==> src/rtl/fetch_unit_pq.sv <==
// Instruction-fetch front end: owns the fetch PC, hides the fixed insmem read
// latency with an in-flight tracker plus a prefetch queue, and flushes on redirect.
module fetch_unit_pq #(
   parameter int              XLEN     = 32,
   parameter int              ADDR_W   = 10,
   parameter int              DEPTH    = 4,
   parameter int              MEM_LAT  = 1,
   parameter logic [XLEN-1:0] RESET_PC = '0
) (
   input  logic                       clk,
   input  logic                       rst,
   output logic                       imem_en,
   output logic [ADDR_W-1:0]          imem_addr,
   input  logic [XLEN-1:0]            imem_rdata,
   input  logic                       redirect_valid,
   input  logic [XLEN-1:0]            redirect_pc,
   output logic                       instr_valid,
   input  logic                       instr_ready,
   output logic [XLEN-1:0]            instr,
   output logic [XLEN-1:0]            instr_pc,
   output logic [$clog2(DEPTH+1)-1:0] q_count
);

   localparam int CNT_W = $clog2(DEPTH + 1);
   localparam int PTR_W = (DEPTH > 1) ? $clog2(DEPTH) : 1;
   localparam int OCC_W = $clog2(DEPTH + MEM_LAT + 1);

   logic [XLEN-1:0]    fetch_pc;
   logic [MEM_LAT-1:0] stage_valid;
   logic [XLEN-1:0]    stage_pc [MEM_LAT];

   logic [XLEN-1:0]    q_instr [DEPTH];
   logic [XLEN-1:0]    q_pc    [DEPTH];
   logic [PTR_W-1:0]   rd_ptr;
   logic [PTR_W-1:0]   wr_ptr;
   logic [CNT_W-1:0]   count;

   logic [OCC_W-1:0]   inflight;
   logic [OCC_W-1:0]   occupancy;
   logic               issue;
   logic               ret;
   logic               deq;

   function automatic logic [PTR_W-1:0] ptr_next(input logic [PTR_W-1:0] p);
      return (p == PTR_W'(DEPTH - 1)) ? '0 : p + PTR_W'(1);
   endfunction

   // NOTE: blocking '=' is correct here: the loop accumulates within one evaluation.
   always_comb begin
      inflight = '0;
      for (int i = 0; i < MEM_LAT; i++)
         inflight = inflight + OCC_W'(stage_valid[i]);
   end

   // Queue entries plus outstanding reads are the credits, so a return always has a slot.
   assign occupancy = OCC_W'(count) + inflight;
   assign issue     = rst && !redirect_valid && (occupancy < OCC_W'(DEPTH));
   assign ret       = stage_valid[MEM_LAT-1] && !redirect_valid;
   assign deq       = instr_valid && instr_ready;

   assign imem_en     = issue;
   assign imem_addr   = fetch_pc[ADDR_W-1:0];
   assign instr_valid = (count != '0);
   assign instr       = q_instr[rd_ptr];
   assign instr_pc    = q_pc[rd_ptr];
   assign q_count     = count;

   // NOTE: sequential state uses '<=' so every register samples pre-edge values.
   always_ff @(posedge clk or negedge rst) begin
      if (!rst) begin
         fetch_pc    <= RESET_PC;
         stage_valid <= '0;
         for (int i = 0; i < MEM_LAT; i++)
            stage_pc[i] <= '0;
      end else if (redirect_valid) begin
         fetch_pc    <= redirect_pc;
         stage_valid <= '0;
      end else begin
         if (issue)
            fetch_pc <= fetch_pc + XLEN'(1);
         stage_valid[0] <= issue;
         stage_pc[0]    <= fetch_pc;
         for (int i = 1; i < MEM_LAT; i++) begin
            stage_valid[i] <= stage_valid[i-1];
            stage_pc[i]    <= stage_pc[i-1];
         end
      end
   end

   always_ff @(posedge clk or negedge rst) begin
      if (!rst) begin
         // NOTE: queue storage is reset so instr/instr_pc read 0, never X, before the first fill.
         for (int i = 0; i < DEPTH; i++) begin
            q_instr[i] <= '0;
            q_pc[i]    <= '0;
         end
         rd_ptr <= '0;
         wr_ptr <= '0;
         count  <= '0;
      end else if (redirect_valid) begin
         rd_ptr <= '0;
         wr_ptr <= '0;
         count  <= '0;
      end else begin
         if (ret) begin
            q_instr[wr_ptr] <= imem_rdata;
            q_pc[wr_ptr]    <= stage_pc[MEM_LAT-1];
            wr_ptr          <= ptr_next(wr_ptr);
         end
         if (deq)
            rd_ptr <= ptr_next(rd_ptr);
         case ({ret, deq})
            2'b10:   count <= count + CNT_W'(1);
            2'b01:   count <= count - CNT_W'(1);
            default: ;
         endcase
      end
   end

   no_overflow: assert property (@(posedge clk) disable iff (!rst)
      !(ret && !deq && (count == CNT_W'(DEPTH))));

endmodule

==> config.mk <==
export PLATFORM = ihp-sg13g2
export DESIGN_NAME = fetch_unit_pq
export DESIGN_NICKNAME = d
export VERILOG_FILES = /design/src/rtl/fetch_unit_pq.sv
export SDC_FILE = /design/constraint.sdc
export NUM_CORES = 1
export LEC_CHECK = 0
export BUFFER_PORTS_ARGS = -buffer_cell sg13g2_buf_2
export CAP_MARGIN = 5
export CORE_ASPECT_RATIO = 1.5
export CORE_MARGIN = 20
export CORE_UTILIZATION = 40
export DETAILED_ROUTE_END_ITERATION = 8
export PLACE_DENSITY = 0.59
export SYNTH_ARGS = -nofsm -noshare
export SYNTH_HDL_FRONTEND = slang
export SYNTH_SLANG_ARGS = --single-unit
==> constraint.sdc <==
create_clock -name clk -period 1.6 [get_ports clk]
set_clock_uncertainty 0.1 [all_clocks]
set_input_delay 0.16 -clock clk [delete_from_list [all_inputs] [get_ports clk]]
set_output_delay 0.16 -clock clk [all_outputs]
set_load 0.02 [all_outputs]
==> impl_metrics.sql, run 1 <==
INSERT INTO impl_metrics (metric_group, metric, value, unit) VALUES
('worst_hold_path', 'hold_path.class', 'in -> reg', ''),
('timing', 'setup_violations', '0', ''),
('finish', 'fin_area', '0.0327', 'sq mm'),
('timing', 'period_share', '92.9', '%'),
('timing', 'measured_slew_at_the_worst_slew_check_pin', '0.326', 'ns'),
('grt', 'number_of_global_route_vias_before_repair', '10062', ''),
('power', 'clkPwrFrac', '30.2', '%'),
('grt', 'number_of_antenna_violations_at_the_first_check_in_global_routing', '0', ''),
('worst_setup_path', 'cp_data_arrival_time', '1.23', 'ns'),
('yosys', 'yosys-mux-area-fraction', '28.4', '%'),
('route', 'drtPass1Iterations', '4', ''),
('power', 'comb_power_share', '16.5', '%'),
('route', 'postRouteAntennaNets', '0', ''),
('yosys', 'synth.distinct_cells', '33', ''),
('timing', 'peak_freq', '0.673', 'GHz'),
('yosys', 'postSynthAreaPerCell', '27.1', 'sq um'),
('worst_setup_path', 'critPathMaxFanout', '6', ''),
('timing', 'timing.final.max_slew_violations', '0', ''),
('job', 'cap_violations', '0', ''),
('timing', 'layout_min_cycle_time', '1.49', 'ns'),
('timing', 'setup_tns', '0', 'ns'),
('yosys', 'synth_xor_xnor_area_share', '1.68', '%'),
('finish', 'number_of_fillers_in_the_final_layout', '3440', ''),
('timing', 'grt_setup_unrepaired', 'no', ''),
('yosys', 'synthMostInstantiatedCell', 'dfrbpq_1', ''),
('floorplan', 'fp.coreArea', '0.0661', 'sq mm'),
('clock_tree', 'clockRootBuffer', 'buf_16', ''),
('yosys', 'ys_top_cells_by_count', 'dfrbpq_1 (328), mux2_1 (283), mux4_1 (64), nand2_1 (44)', ''),
('floorplan', 'die_h', '357', 'microns'),
('power', 'cellPowerDensity', '778', 'mW/mm^2'),
('power', 'leakage', '2370', 'nW'),
('yosys', 'synth.cell_area', '0.0268', 'sq mm'),
('yosys', 'yosysSeqAreaShare', '60.0', '%'),
('worst_setup_path', 'critical_path.endpoint_type', 'output port', ''),
('placement', 'io_buffers', '146', ''),
('grt', 'grt_first_pass_wirelength', '74.3', 'mm'),
('power', 'seq_power_share', '53.4', '%'),
('placement', 'placed_area', '0.0291', 'sq mm'),
('yosys', 'synth_comb_area_leader', 'multiplexers', ''),
('finish', 'fraction_of_layout_cells_with_a_size_suffix_above_1', '20.5', '%'),
('power', 'intPower', '20.7', 'mW'),
('route', 'wl_per_cell', '36.4', 'microns'),
('timing', 'slew-limit-headroom', '87.0', '%'),
('route', 'drc_errors', '0', ''),
('route', 'dr.first_iter.drc_count', '264', ''),
('power', 'swShare', '18.9', '%'),
('floorplan', 'start_util', '40.5', '%'),
('power', 'post-layout-total-power', '25.5', 'mW'),
('yosys', 'netlist_top_cells_area', 'dfrbpq_1 (60%), mux2_1 (19%), mux4_1 (9.1%)', ''),
('clock_tree', 'cts_made_buffers', '50', ''),
('clock_tree', 'clkTransAtPathRegs', '0.03', 'ns'),
('clock_tree', 'clock_path_buffers', '3', ''),
('finish', 'ant_diodes', '0', ''),
('clock_tree', 'clk-insertion-delay-late', '0.28', 'ns'),
('yosys', 'syn-num-nets', '1055', ''),
('timing', 'hold_viol', '0', ''),
('grt', 'groute.usage.overall', '7.20', '%'),
('floorplan', 'placement_rows', '83', ''),
('outcome', 'status', 'completed', ''),
('floorplan', 'top_level_ports', '147', ''),
('route', 'drt-vias-per-instance', '6.56', ''),
('yosys', 'synth_top_area_cell', 'dfrbpq_1', ''),
('yosys', 'most_used_flip_flop_cell_after_synthesis', 'dfrbpq_1', ''),
('route', 'route.vias.total', '8818', ''),
('yosys', 'postSynthCellCount', '987', ''),
('yosys', 'yosysTopAreaCellShare', '60.0', '%'),
('worst_setup_path', 'worst_path_required_time', '1.34', 'ns'),
('floorplan', 'fp.dieW', '251', 'microns'),
('yosys', 'yosysWarningCount', '1', ''),
('worst_setup_path', 'worst_setup_path_start_kind', 'flop', ''),
('grt', 'grt-ovfl-total', '0', '');
==> power by group through the flow <==
stage	Clock (mW)	Sequential, mW	Combinational, mW
floorplan	0	13.5	2.84
global placement	0	13.7	4.15
detailed placement	0	13.7	4.15
CTS	7.77	13.6	4.28
global route	8.03	13.7	4.52
finish	7.68	13.6	4.19
==> stage by stage <==
| step | setup WS (ns) | hold WS, ns | util, % | std cells |
|---|---|---|---|---|
| floorplan | 0.131 | 0.131 | - | 987 |
| global placement | 0.175 | 0.208 | 44.0 | 1222 |
| detailed placement | 0.150 | 0.209 | 44.0 | 1222 |
| CTS | 0.00595 | 0.0456 | 49.5 | 1343 |
| global route | 0.00272 | 0.0550 | 49.5 | 1344 |
| finish | 0.114 | 0.0669 | 49.5 | 1344 |
==> state kept, by name, summed over array words and instances (netlist names) <==
name and flops:
q_instr 128, q_pc 128, fetch_pc 32, stage_pc 32, q_count 3, rd_ptr 2
wr_ptr 2, stage_valid 1
==> worst max-delay path: stages (launching register included) <==
cell      delay (ns)
dfrbpq_2        0.25
buf_1           0.28
mux4_1          0.32
buf_2           0.11
==> cell usage in the layout (no fill, tap or decap), types with 4 or more instances in the layout <==
master / instances
dfrbpq_1: 326
and2_1: 7
buf_8: 28
nor2_1: 13
buf_1: 111
a21o_1: 10
dlygate4sd3_1: 64
and3_1: 8
nand2_1: 44
buf_2: 177
nor2b_1: 9
or4_1: 4
mux2_1: 283
mux4_1: 64
buf_4: 5
o21ai_1: 32
xnor2_1: 14
buf_16: 57
nand2b_1: 7
nor4_1: 9
nor3_1: 5
nand4_1: 14
nand3_1: 16
inv_1: 4
xor2_1: 17
==> kinds of logic after synthesis <==
family | Yosys count
AOI/OAI and AO/OA | 44
xor gates and xnor gates | 31
buffers and inverters | 89
and+or+nand+nor | 146
muxes | 349
DFF | 328
==> worst paths after layout <==
check | endpoint | depth (start not counted) | slack, ns | start
max in group asynchronous | q_instr[101] | 5 | 0.48 | rst
setup / recovery | instr_pc[22] | 3 | 0.11 | rd_ptr[0]
setup reg to reg | fetch_pc[19] | 6 | 0.16 | fetch_pc[8]
hold / removal | fetch_pc[25] | 4 | 0.07 | redirect_pc[25]
min in group asynchronous | fetch_pc[22] | 1 | 0.08 | rst
hold reg to reg | q_pc[79] | 1 | 0.21 | q_pc[79]
==> final cells by class <==
cell class	instances	area, sq um	share of cell area (%)
Clock buffer	57	2590	7.90
Timing Repair Buffer	385	4190	12.8
Multi-Input combinational cell	570	9850	30.1
Inverter	4	21.8	0.0665
Sequential cell	328	16100	49.1
==> metal layers <==
| metal | vias up | routed length, microns | global-route usage [%] |
|---|---|---|---|
| Metal5 | - | 0 | 0 |
| Metal4 | 0 | 312 | 0 |
| Metal3 | 45 | 22000 | 11.6 |
| Metal2 | 4120 | 26600 | 17.8 |
| Metal1 | 4653 | - | - |
==> timing repair <==
item | 4_1_cts | 5_1_grt
setup buffers | 0 | 1
gates resized for setup | 2 | 2
hold buffers | 64 | 0
endpoints found under the hold margin | 160 | 0
endpoints found under the setup margin | 41 | 24
Power figures use the tool's default switching activity.
==> inputs of run 2 (changes only) <==
--- a/config.mk
+++ b/config.mk
@@ -7,7 +7,7 @@
 export LEC_CHECK = 0
 export BUFFER_PORTS_ARGS = -buffer_cell sg13g2_buf_2
 export CAP_MARGIN = 5
-export CORE_ASPECT_RATIO = 1.5
+export CORE_ASPECT_RATIO = 1.2
 export CORE_MARGIN = 20
 export CORE_UTILIZATION = 40
 export DETAILED_ROUTE_END_ITERATION = 8
==> impl_metrics.sql, run 2 (synthesized netlist as in run 1, its figures left out) <==
INSERT INTO impl_metrics (metric_group, metric, value, unit) VALUES
('finish', 'reg_top3', 'q_instr (128), q_pc (128)', ''),
('worst_setup_path', 'worst_r2r_endpoint', 'fetch_pc[23]', ''),
('power', 'irDropWorstVdd', '8.60', 'mV'),
('route', 'wl_per_cell', '37.0', 'microns'),
('route', 'drt-vias-per-instance', '6.66', ''),
('placement', 'io_buffers', '146', ''),
('worst_setup_path', 'worstPathCellList', 'and3_1 -> nand4_1 -> buf_1 -> or4_2 -> mux2_1 -> a21o_1', ''),
('route', 'drc_errors', '0', ''),
('worst_setup_path', 'worst_path_required_time', '1.66', 'ns'),
('grt', 'groute.usage.overall', '7.20', '%'),
('floorplan', 'die_h', '324', 'microns'),
('worst_setup_path', 'critical_path_class', 'reg -> reg', ''),
('route', 'routedLengthmetal2', '26.7', 'mm'),
('route', 'postRouteAntennaNets', '0', ''),
('worst_setup_path', 'critPathMaxFanout', '5', ''),
('worst_setup_path', 'timing.critical_path.slowest_stage_cell', 'or4_2', ''),
('route', 'route.vias.total', '8868', ''),
('worst_hold_path', 'hold_path.class', 'in -> reg', ''),
('power', 'leakage', '2360', 'nW'),
('worst_hold_path', 'holdPathStages', '4', ''),
('timing', 'period_share', '94.7', '%'),
('timing', 'layout_min_cycle_time', '1.51', 'ns'),
('grt', 'grt_first_pass_wirelength', '75.0', 'mm'),
('floorplan', 'start_util', '40.6', '%'),
('worst_hold_path', 'worstHoldStart', 'redirect_pc[25]', ''),
('timing', 'timing.final.max_slew_violations', '0', ''),
('finish', 'fin_area', '0.0325', 'sq mm'),
('grt', 'grt-ovfl-total', '0', ''),
('timing', 'hold_viol', '0', ''),
('finish', 'area.growth.synth_to_final', '21.3', '%'),
('floorplan', 'fp.coreArea', '0.0659', 'sq mm'),
('finish', 'fraction_of_layout_cells_with_a_size_suffix_above_1', '20.3', '%'),
('floorplan', 'fp.dieW', '276', 'microns'),
('clock_tree', 'clock_path_buffers', '3', ''),
('floorplan', 'dieArea', '0.0894', 'sq mm'),
('worst_hold_path', 'holdPathEnd', 'fetch_pc[25]', ''),
('placement', 'gpl_congestion', '0.511', ''),
('grt', 'number_of_antenna_violations_at_the_first_check_in_global_routing', '0', ''),
('route', 'dr.first_iter.drc_count', '360', ''),
('clock_tree', 'tritoncts', 'built', ''),
('grt', 'number_of_global_route_vias_before_repair', '10036', ''),
('finish', 'number_of_fillers_in_the_final_layout', '3458', ''),
('clock_tree', 'cts-htree-levels', '3', ''),
('clock_tree', 'clkTransAtPathRegs', '0.03', 'ns'),
('clock_tree', 'clockRootBuffer', 'buf_16', ''),
('finish', 'multi_input_area', '0.00987', 'sq mm'),
('route', 'route.metal3.wl', '22.2', 'mm'),
('finish', 'ant_diodes', '0', ''),
('finish', 'design.final.nets', '1394', ''),
('route', 'drtPass1Iterations', '4', ''),
('worst_setup_path', 'critical_path.endpoint_type', 'flop', ''),
('worst_setup_path', 'cp_data_arrival_time', '1.57', 'ns'),
('timing', 'drv_fanout', '0', ''),
('grt', 'grt_max_degree', '9', ''),
('route', 'route.metal4.wl', '379', 'microns'),
('clock_tree', 'cts.sink_count', '328', ''),
('worst_setup_path', 'reg2reg_from', 'fetch_pc[4]', ''),
('placement', 'detailedPlace.worstSlack', '0.0786', 'ns'),
('worst_setup_path', 'cp_slowest_stage_delay', '0.25', 'ns'),
('clock_tree', 'cts_made_buffers', '50', ''),
('floorplan', 'top_level_ports', '147', ''),
('floorplan', 'placement_rows', '74', ''),
('timing', 'slew-limit-headroom', '88.3', '%'),
('power', 'cellPowerDensity', '783', 'mW/mm^2'),
('outcome', 'status', 'completed', ''),
('placement', 'placed_area', '0.0288', 'sq mm'),
('timing', 'timing.final.ws_setup', '0.0853', 'ns'),
('floorplan', 'nWellTaps', '0', ''),
('route', 'postRouteWirelength', '49.3', 'mm'),
('finish', 'most_common_cell_after_layout_fill_and_taps_aside', 'dfrbpq_1', ''),
('job', 'cap_violations', '0', ''),
('clock_tree', 'clk-insertion-delay-late', '0.27', 'ns'),
('worst_setup_path', 'worst_setup_path_start_kind', 'flop', ''),
('timing', 'measured_slew_at_the_worst_slew_check_pin', '0.294', 'ns'),
('timing', 'setup_violations', '0', ''),
('placement', 'sum_of_net_half_perimeters_after_detailed_placement', '36.5', 'mm'),
('timing', 'setup_tns', '0', 'ns'),
('finish', 'sequential_cell_area', '0.0161', 'sq mm'),
('worst_setup_path', 'r2r.worst_path.cells', '6', ''),
('timing', 'peak_freq', '0.660', 'GHz'),
('finish', 'most-common-layout-cells', 'dfrbpq_1 (327), mux2_1 (283), buf_2 (173)', ''),
('worst_setup_path', 'setup.reg_to_reg.worst_slack', '0.09', 'ns');
run 2: repair_timing:
item | 4_1_cts | 5_1_grt
setup buffers | 0 | 1
endpoints found under the hold margin | 160 | 0
hold buffers | 64 | 0
resized for setup | 3 | 6
setup endpoints to repair | 38 | 18
pin swaps | 0 | 1
run 2: cell type report:
class	count	share of cell area, %
Clock buffer	57	7.96
Inverter	4	0.0670
Multi-Input combinational cell	570	30.4
Timing Repair Buffer	372	12.1
Sequential cell	328	49.5
run 2: through the flow:
stage | instances | power [mW] | hold slack, ns | utilization (%)
final | 1331 | 25.4 | 0.0727 | 49.3
after global routing | 1331 | 26.2 | 0.0559 | 49.3
after CTS | 1330 | 25.6 | 0.0394 | 49.2
after detailed placement | 1209 | 17.9 | 0.209 | 43.7
after global placement | 1209 | 17.8 | 0.208 | 43.7
after floorplan | 987 | 16.3 | 0.131 | -
run 2: worst max-delay path by stage:
stage | slack (ns) | start | end | depth (start not counted)
2_1_floorplan | 0.13 | q_count[0] | fetch_pc[23] | 7
3_3_place_gp | 0.10 | fetch_pc[4] | fetch_pc[29] | 6
3_5_place_dp | 0.08 | fetch_pc[4] | fetch_pc[29] | 6
4_1_cts | 0.03 | rd_ptr[1] | instr[22] | 4
5_1_grt | -0.002 | fetch_pc[13] | fetch_pc[26] | 6
6_report | 0.09 | fetch_pc[4] | fetch_pc[23] | 6
run 2: critical path, delay by kind of cell, from the launching register on:
kind                   cells  cell delay (ns)
AOI/OAI and AO/OA          1             0.10
DFF                        1             0.22
muxes                      1             0.14
and+or+nand+nor            3             0.68
buffers and inverters      1             0.17
run 2: where the power goes:
group / internal (mW) / switching [mW] / total (mW)
Clock: 5.17 / 2.48 / 7.66
Combinational: 2.46 / 1.72 / 4.19
Sequential: 13.0 / 0.581 / 13.6
Total: 20.7 / 4.78 / 25.4
run 2: per-layer routing:
| metal | part of all wire (%) | up-vias | track usage (%) |
|---|---|---|---|
| Metal1 | - | 4623 | - |
| Metal3 | 45 | 66 | 11.6 |
| Metal5 | 0 | - | 0 |
| Metal4 | 0.77 | 0 | 0 |
| Metal2 | 54 | 4179 | 17.9 |
